[config.mk]
export PLATFORM = ihp-sg13g2
export DESIGN_NAME = fifo_stream_reader
export DESIGN_NICKNAME = d
export VERILOG_FILES = /design/src/rtl/fifo_stream_reader.sv
export SDC_FILE = /design/constraint.sdc
export NUM_CORES = 1
export LEC_CHECK = 0
export BUFFER_PORTS_ARGS = -buffer_cell sg13g2_buf_2
export CAP_MARGIN = 25
export CORE_AREA = 25 25 88 91
export DETAILED_ROUTE_END_ITERATION = 10
export DIE_AREA = 0 0 113 116
export GPL_TIMING_DRIVEN = 0
export PLACE_DENSITY = 0.81
export SYNTH_ARGS = -nofsm -noshare
export SYNTH_HDL_FRONTEND = slang
export SYNTH_SLANG_ARGS = --single-unit
[constraint.sdc]
create_clock -name clk -period 1.25 [get_ports clk]
set_input_delay 0.25 -clock clk [delete_from_list [all_inputs] [get_ports clk]]
set_output_delay 0.25 -clock clk [all_outputs]
set_load 0.02 [all_outputs]
[src/rtl/fifo_stream_reader.sv]
// Drains a synchronous FIFO into a valid/ready stream through a 2-entry skid buffer; optional beat counter via FIFO_STREAM_READER_STATS_EN.
// Latency: FIFO non-empty with idle buffer -> fifo_rd_en same cycle -> m_valid two cycles later; one beat per cycle sustained.
// Backpressure: reads are only issued when buffer slots plus in-flight reads leave room, so m_ready=0 stalls after two reads.
module fifo_stream_reader #(
  parameter int DATA_WIDTH = 8,
  parameter int BUF_DEPTH  = 2
) (
  input  logic                  clk,
  input  logic                  rst,
  input  logic                  flush,
  input  logic                  fifo_empty,
  output logic                  fifo_rd_en,
  input  logic [DATA_WIDTH-1:0] fifo_rd_data,
  output logic                  m_valid,
  input  logic                  m_ready,
  output logic [DATA_WIDTH-1:0] m_data,
  output logic [15:0]           beat_count
);

  localparam logic [2:0] BUF_SLOTS = 3'(BUF_DEPTH);

  logic [1:0]            occ;
  logic                  inflight;
  logic                  head;
  logic                  tail;
  logic [DATA_WIDTH-1:0] buf_mem [0:1];

  logic       pop;
  logic       push;
  logic [2:0] committed;

  assign pop  = m_valid && m_ready;
  assign push = inflight && !flush;

  // Slots already claimed after this cycle's pop; m_ready feeds straight into the read decision.
  assign committed  = {1'b0, occ} + {2'b00, inflight} - {2'b00, pop};
  assign fifo_rd_en = !rst && !flush && !fifo_empty && (committed < BUF_SLOTS);

  assign m_valid = (occ != 2'd0);
  assign m_data  = m_valid ? buf_mem[head] : '0;

  always_ff @(posedge clk) begin
    if (rst || flush) begin
      occ      <= 2'd0;
      inflight <= 1'b0;
      head     <= 1'b0;
      tail     <= 1'b0;
    end else begin
      inflight <= fifo_rd_en;
      occ      <= occ + {1'b0, push} - {1'b0, pop};
      if (push) tail <= ~tail;
      if (pop)  head <= ~head;
    end
  end

  // Storage carries no reset; occupancy alone decides what is visible.
  always_ff @(posedge clk) begin
    if (!rst && push) buf_mem[tail] <= fifo_rd_data;
  end

`ifdef FIFO_STREAM_READER_STATS_EN
  logic [15:0] beat_q;

  always_ff @(posedge clk) begin
    if (rst)
      beat_q <= 16'h0000;
    else if (pop && !flush)
      beat_q <= beat_q + 16'd1;
  end

  assign beat_count = beat_q;
`else
  assign beat_count = 16'h0000;
`endif

endmodule

Word level (Yosys, flattened, before mapping):

Memory sizes are Yosys's and may differ from the RTL's. A register that Yosys moved wholly into a read port is not among the register bits.
Cells that the tools add are included.

* logic and storage cells: 28
* input port bits: 13
* memory bits (writable): 16
* register bits after elaboration: 5
* memories: 1

* bitwise operators: 2
* $lt $le $gt $ge: 1
* reductions and logical operators: 11
* mux-type cells: 5
* $add $sub $neg: 4

Memory list
* buf_mem: depth 2, width 8, rd ports 1, clocked after Yosys merged registers in 1, write ports 1, RTL line 26 `logic [DATA_WIDTH-1:0] buf_mem [0:1];`

Operator list (count)
* 2-to-1 mux 8 bit: 1
* logical AND 1 bit: 6
* 2-to-1 mux 1 bit: 4
* adder 2 x 1 -> 3 bit: 1
* logical NOT 1 bit: 3
* less-than comparator 3 x 2 -> 1 bit (second input constant): 1
* subtractor 3 x 1 -> 3 bit: 1
* adder 2 x 1 -> 2 bit: 1
* inverter 1 bit: 2
* nonzero test 2 bit: 1
* subtractor 2 x 1 -> 2 bit: 1
* logical OR 1 bit: 1

Logic depth before layout (Yosys ltp):

Gate-level depths: netlist of run 1.

* depth in word-level cells: 5
* depth in mapped cells: 4
* gate-level depth less buffers: 3

Least setup slack after synthesis of run 1:

Ideal clock, no wire load.

* kind: input to output
* start point: in m_ready
* end point: out fifo_rd_en
* arrival: 606 ps
* path buffers: 0
* slack: 394 ps
* stages: 3
* cell sequence: nand2b_1 -> a21o_1 -> a21oi_1

* word-level cells in the longest chain between the ends: 4

RTL lines
* from (decl): RTL line 15 `input logic m_ready,`
* logical AND 1 bit: RTL line 32 `assign pop = m_valid && m_ready;`
* subtractor 3 x 1 -> 3 bit: RTL line 36 `assign committed = {1'b0, occ} + {2'b00, inflight} - {2'b00, pop};`
* less-than comparator 3 x 2 -> 1 bit: RTL line 37 `assign fifo_rd_en = !rst && !flush && !fifo_empty && (committed < BUF_SLOTS);`
* logical AND 1 bit: RTL line 37
* to (decl): RTL line 12 `output logic fifo_rd_en,`

No other way between the ends.

Worst setup path after layout of run 1:

* start point: reg occ[1]
* end point: out m_data[1]

* word-level cells in the longest chain between the ends: 2

RTL lines
* from (decl): RTL line 22 `logic [1:0] occ;`
* from (signal assigned): RTL line 50 `occ <= occ + {1'b0, push} - {1'b0, pop};`
* nonzero test 2 bit: RTL line 39 `assign m_valid = (occ != 2'd0);`
* 2-to-1 mux 8 bit: RTL line 40 `assign m_data = m_valid ? buf_mem[head] : '0;`
* to (decl): RTL line 16 `output logic [DATA_WIDTH-1:0] m_data,`

No other way between the ends.

==> results_dict.tcl, run 1 <==
set metrics [dict create \
    highest_signal_layer "Metal4" \
    static-leakage-power_nw 101 \
    maxCapViolations 0 \
    synth_sequential_area_ratio_pct 54.0 \
    num_antenna_cells 0 \
    finalCritPeriodShare_pct 93.0 \
    post-route-util_pct 63.3 \
    maximum_number_of_pins_on_one_net_before_global_route_repair 9 \
    nets 189 \
    start_kind "flip-flop" \
    fillers 228 \
    die_w_um 113 \
    synth_warnings 1 \
    worstSetupEndpointType "primary output" \
    route.detailed.wl_per_inst_um 21.2 \
    required_worst_endpoint_ns 1.00 \
    dp_worst_setup_slack_ns 0.146 \
    core-area_sq_um 4010 \
    worstPathCellList "nor2_1 > buf_1 > a21oi_1 > buf_2" \
    syn_inst 109 \
    routed_wire_length_um 3740 \
    global_route_wire_length_before_repair_um 5620 \
    worst_path_largest_cell_delay_ns 0.23 \
    die_h_um 116 \
    hold_buffers 0 \
    drt_drc_violations_left 0 \
    worstPathMaxFanout 8 \
    clock-skew-final_ns 0.00400 \
    tap_cells 0 \
    cts.htree.levels 2 \
    path_clk_slew_ns 0.06 \
    hold_viol 0 \
    vias_in_the_first_global_route 859 \
    detailedRoute.firstIterationViolations 35 \
    drive_above_1_share_pct 18.8 \
    pins_over_their_fanout_limit 0 \
    ir_drop_mv 5.03 \
    initial_core_util_pct 49.8 \
    run_status "finished, final reports clean" \
    cts_tree "built" \
    number_of_buffers_between_clock_root_and_the_deepest_sink 2 \
    dpl.hpwl_um 3010 \
    overflow 0 \
    postLayoutSetupSlackWorst_ns 0.0870 \
    clk_root_buffer_cell "buf_2" \
    slew-limit-headroom_pct 92.9 \
    finalPower_mw 1.43 \
    timing.critical_path.buf_inv 2 \
    grt_use_total_pct 4.00 \
    floorplan.die_area_sq_um 13100 \
    synth.lib_cells_used.distinct 22 \
    metal4WireLength_um 21 \
    metal2Wirelength_um 2250 \
    ant_nets 0 \
    syn_to_final_growth_pct 27.2 \
    port-buffer-count 22 \
    dr.pass1.iters 2 \
    fmaxAchievable_ghz 0.860 \
    slowest_stage "dfrbpq_1" \
    setup-violations-final 0 \
    postCtsSetupRepairBufs 0 \
    placementRows 17 \
    timing.final.max_slew_violations 0 \
    number_of_antenna_violations_at_the_first_check_in_global_routing 0 \
    route.vias.total 805 \
    boundaryPins 39 \
    pwr_density_cell_nw_per_um2 562 \
    postSynthAreaPerCell_sq_um 18.3 \
    avgViaCountPerCell 4.57 \
    fin_tns_setup_ns 0 \
    timing.setup.critical_path_class "reg2out" \
    numCtsBuffers 5 \
    clk_latency_ns 0.19 \
    gp_routability_congestion 0.511 \
    metal3_wire_length_um 1460 \
    final_critical_path_required_period_ns 1.16 \
    synth.ff_latch_count 22 \
    min_path_type "in2reg" \
    max_slew.worst_pin.slew_ns 0.178 \
    grt_setup_unrepaired "no" \
    clock-sinks 22 \
    crit_arrival_ns 0.91 \
    cell_area_after_synthesis_sq_um 2000 \
    critical_path.top_delay_family "buffers and inverters" \
]
## tightest hold or removal path: cells and delay by family
kind / cells / cell delay [ns]
AOI/OAI and AO/OA: 1 / 0.03
buffers and inverters: 1 / 0.05
and+or+nand+nor: 1 / 0.07
## cell type report
class | instances | area, sq um | share of cell area (%)
timing repair buffer | 24 | 221 | 8.72
clock inverter | 2 | 10.9 | 0.429
inverter | 2 | 10.9 | 0.429
sequential | 22 | 1080 | 42.5
clock buffer | 5 | 45.4 | 1.79
multi-input combinational | 64 | 740 | 29.2
buffer | 19 | 154 | 6.08
tie | 38 | 276 | 10.9
## metal layers
metal	vias up	track usage, %
Metal1	457	-
Metal2	344	10.8
Metal3	4	5.68
Metal4	0	0.0703
Metal5	-	0
## flip-flops by register name (all words and copies together), names as in the netlist, named ones only
register,flops
occ,2
head,1
buf_mem,16
tail,1
inflight,1
## where the power goes
group	internal (mW)	switching (mW)
clock network	0.0850	0.147
logic	0.0671	0.0686
registers	1.03	0.0247
total	1.19	0.240
## layout by cell type, fill, tap and decap left out
cell type,Yosys,layout
inv_1,2,4
nand3_1,1,1
nor2_2,1,1
buf_2,0,28
or2_1,1,1
dfrbpq_1,22,21
nor3_1,1,1
nand3b_1,1,1
a21oi_1,10,10
xnor2_1,1,1
and2_1,4,4
buf_1,17,17
and4_1,1,1
xor2_1,1,1
nand2_1,10,10
tiehi,1,22
tielo,1,16
buf_4,2,3
mux2_1,17,17
a21o_1,1,1
o21ai_1,2,2
nand2b_1,11,11
nor2_1,1,1
dfrbpq_2,0,1
## path summary, 6_finish.rpt
kind | start | endpoint | slack, ns | cells after the start
min reg2reg | buf_mem[1][1] | buf_mem[1][1] | 0.33 | 1
max | occ[1] | m_data[1] | 0.09 | 4
min | fifo_empty | inflight | 0.24 | 3
max reg2reg | inflight | buf_mem[1][6] | 0.48 | 3
## metrics by stage
| step | instances | cell area, sq um | hold WS, ns |
|---|---|---|---|
| 6_report | 176 | 2540 | 0.243 |
| 5_1_grt | 176 | 2540 | 0.214 |
| 4_1_cts | 176 | 2530 | 0.231 |
| 3_5_place_dp | 169 | 2470 | 0.310 |
| 3_3_place_gp | 167 | 2460 | 0.309 |
| 2_1_floorplan | 145 | 2260 | 0.299 |
## synthesized netlist by cell type, drive strengths merged
master   n  area [sq um]
nand3    1          9.07
mux2    17           308
a21oi   10          90.7
xor2     1          14.5
buf     19           152
or2      1          9.07
xnor2    1          14.5
nor3     1          9.07
nor2     2          18.1
tielo    1          7.26
tiehi    1          7.26
inv      2          10.9
o21ai    2          18.1
nand2b  11          99.8
nand2   10          72.6
a21o     1          12.7
nand3b   1          12.7
and4     1          14.5
and2     4          36.3
dfrbpq  22          1080
## repair_timing
action | CTS | global route
resized for setup | 2 | 2
endpoints found under the setup margin | 6 | 6
hold endpoints to repair | 0 | 0
## kinds of logic after synthesis
group,count (synthesis),share of synthesized area [%]
other,2,0.727
multiplexers,17,15.5
flip-flops,22,54.0
AO/OA/AOI/OAI,13,6.09
AND/OR/NAND/NOR,32,14.1
XOR/XNOR,2,1.45
buffers and inverters,21,8.18
Note: power is estimated with default switching activity, not from simulation.
==> inputs of run 2 (changes only) <==
- CORE_AREA: 25 25 88 91 -> unset
- CORE_MARGIN: unset -> 25
- CORE_UTILIZATION: unset -> 51
- DIE_AREA: 0 0 113 116 -> unset
- clock period: 1.25 -> 1.2 ns (I/O delays scaled with it)
==> results_dict.tcl, run 2 (synthesized netlist as in run 1, its figures left out) <==
set metrics [dict create \
    run_status "finished, final reports clean" \
    nets 192 \
    routed_wire_length_um 3990 \
    placementRows 16 \
    tap_cells 0 \
    dp_worst_setup_slack_ns 0.151 \
    clock-skew-final_ns 0.00559 \
    clkPwrFrac_pct 16.1 \
    multi_input_comb_area_sq_um 740 \
    port-buffer-count 22 \
    pwr-share-seq_pct 74.0 \
    clock-sinks 22 \
    min_path_type "in2reg" \
    required_worst_endpoint_ns 0.96 \
    die_h_um 113 \
    die_w_um 113 \
    pwr_density_cell_nw_per_um2 579 \
    dr.pass1.iters 4 \
    overflow 0 \
    maxCapViolations 0 \
    slew-limit-headroom_pct 94.0 \
    global_route_wire_length_before_repair_um 5750 \
    clk_root_buffer_cell "buf_2" \
    worstSetupEndpointType "primary output" \
    route.detailed.wl_per_inst_um 22.3 \
    largest_reg_flops 16 \
    fillers 186 \
    internal_power_summed_over_all_cells_mw 1.24 \
    placedCellCount 169 \
    worstPathMaxFanout 8 \
    syn_to_final_growth_pct 29.1 \
    crit_arrival_ns 0.90 \
    fin_cells 179 \
    boundaryPins 39 \
    postLayoutSetupSlackWorst_ns 0.0622 \
    fin_tns_setup_ns 0 \
    power_frac_comb_pct 9.8 \
    vias_in_the_first_global_route 845 \
    number_of_buffers_between_clock_root_and_the_deepest_sink 2 \
    finalCritPeriodShare_pct 94.8 \
    avgViaCountPerCell 4.48 \
    setup-violations-final 0 \
    clk_latency_ns 0.20 \
    hold_viol 0 \
    route.vias.total 802 \
    fmaxAchievable_ghz 0.879 \
    ir_drop_mv 5.69 \
    layout_commonest_cell "buf_2" \
    num_antenna_cells 0 \
    path_clk_slew_ns 0.07 \
    max_slew.worst_pin.slew_ns 0.151 \
    cts.htree.levels 2 \
    numCtsBuffers 5 \
    number_of_antenna_violations_at_the_first_check_in_global_routing 0 \
    pins_over_their_fanout_limit 0 \
    core-area_sq_um 3740 \
    switching_share_of_power_pct 17.0 \
    drt_drc_violations_left 0 \
    finalHoldWorstSlack_ns 0.229 \
    maximum_number_of_pins_on_one_net_before_global_route_repair 9 \
    gp_routability_congestion 0.511 \
    floorplan.die_area_sq_um 12700 \
    timing.setup.critical_path_class "reg2out" \
    layout.cells.most_common_list "buf_2, tiehi, buf_1, dfrbpq_1, mux2_1" \
    grt_use_total_pct 4.44 \
    initial_core_util_pct 53.3 \
    final_critical_path_required_period_ns 1.14 \
    static-leakage-power_nw 85.4 \
    start_kind "flip-flop" \
    p_sw_mw 0.254 \
    layout.area.seq_sq_um 1080 \
    largest_register "buf_mem" \
    ant_nets 0 \
    detailedRoute.firstIterationViolations 51 \
    r2r_slack_ns 0.42 \
    biggestRegsByFlops "buf_mem: 16 flops, occ: 2 flops" \
    dpl.hpwl_um 3270 \
    drive_above_1_share_pct 19.0 \
    cts_tree "built" \
    hold_buffers 0 \
    timing.final.max_slew_violations 0 \
    post-route-util_pct 68.8 \
]
[run 2: cell count changes in the layout (fill, tap and decap cells not counted), sizes merged]
cell	delta
buf	+3
[run 2: layout make-up]
| type | count | area share (%) |
|---|---|---|
| buffer | 19 | 5.92 |
| clock inverter | 2 | 0.423 |
| multi-input combinational | 64 | 28.7 |
| sequential | 22 | 42.0 |
| tie | 38 | 10.7 |
| inverter | 2 | 0.423 |
| clock buffer | 5 | 1.76 |
| timing repair buffer | 27 | 10.1 |
[run 2: metrics by stage]
step	power (mW)	area, sq um
CTS	1.49	2530
global route	1.55	2580
finish	1.49	2580
detailed placement	1.26	2470
global placement	1.25	2460
floorplan	1.22	2260
[run 2: path summary, 6_finish.rpt]
kind	start	endpoint	depth (start not counted)
worst max-delay path	flip-flop	m_data[3]	5
worst min-delay path	fifo_empty	inflight	3
worst max register to register	inflight	buf_mem[0][4]	3
worst min register to register	buf_mem[1][6]	buf_mem[1][6]	1
[run 2: worst max-delay path: stages, from the launching register on]
cell and delay [ns]:
dfrbpq_2 0.22, buf_1 0.11, buf_8 0.10, nand2_1 0.05, a21oi_1 0.09, buf_2 0.13
[run 2: power by group through the flow]
| stage | Sequential, mW | Clock (mW) | Combinational, mW |
|---|---|---|---|
| floorplan | 1.11 | 0 | 0.105 |
| global placement | 1.12 | 0 | 0.131 |
| detailed placement | 1.12 | 0 | 0.136 |
| CTS | 1.10 | 0.252 | 0.138 |
| global route | 1.11 | 0.283 | 0.163 |
| finish | 1.10 | 0.241 | 0.147 |
[run 2: per-layer routing]
layer / routed length (um) / GRT usage, %
Metal2: 2460 / 11.9
Metal3: 1500 / 6.50
Metal4: 26 / 0
Metal5: 0 / 0
[run 2: what timing repair did]
| action | CTS | global route |
|---|---|---|
| gates resized for setup | 2 | 5 |
| setup buffers | 0 | 3 |
| setup endpoints to repair | 6 | 9 |
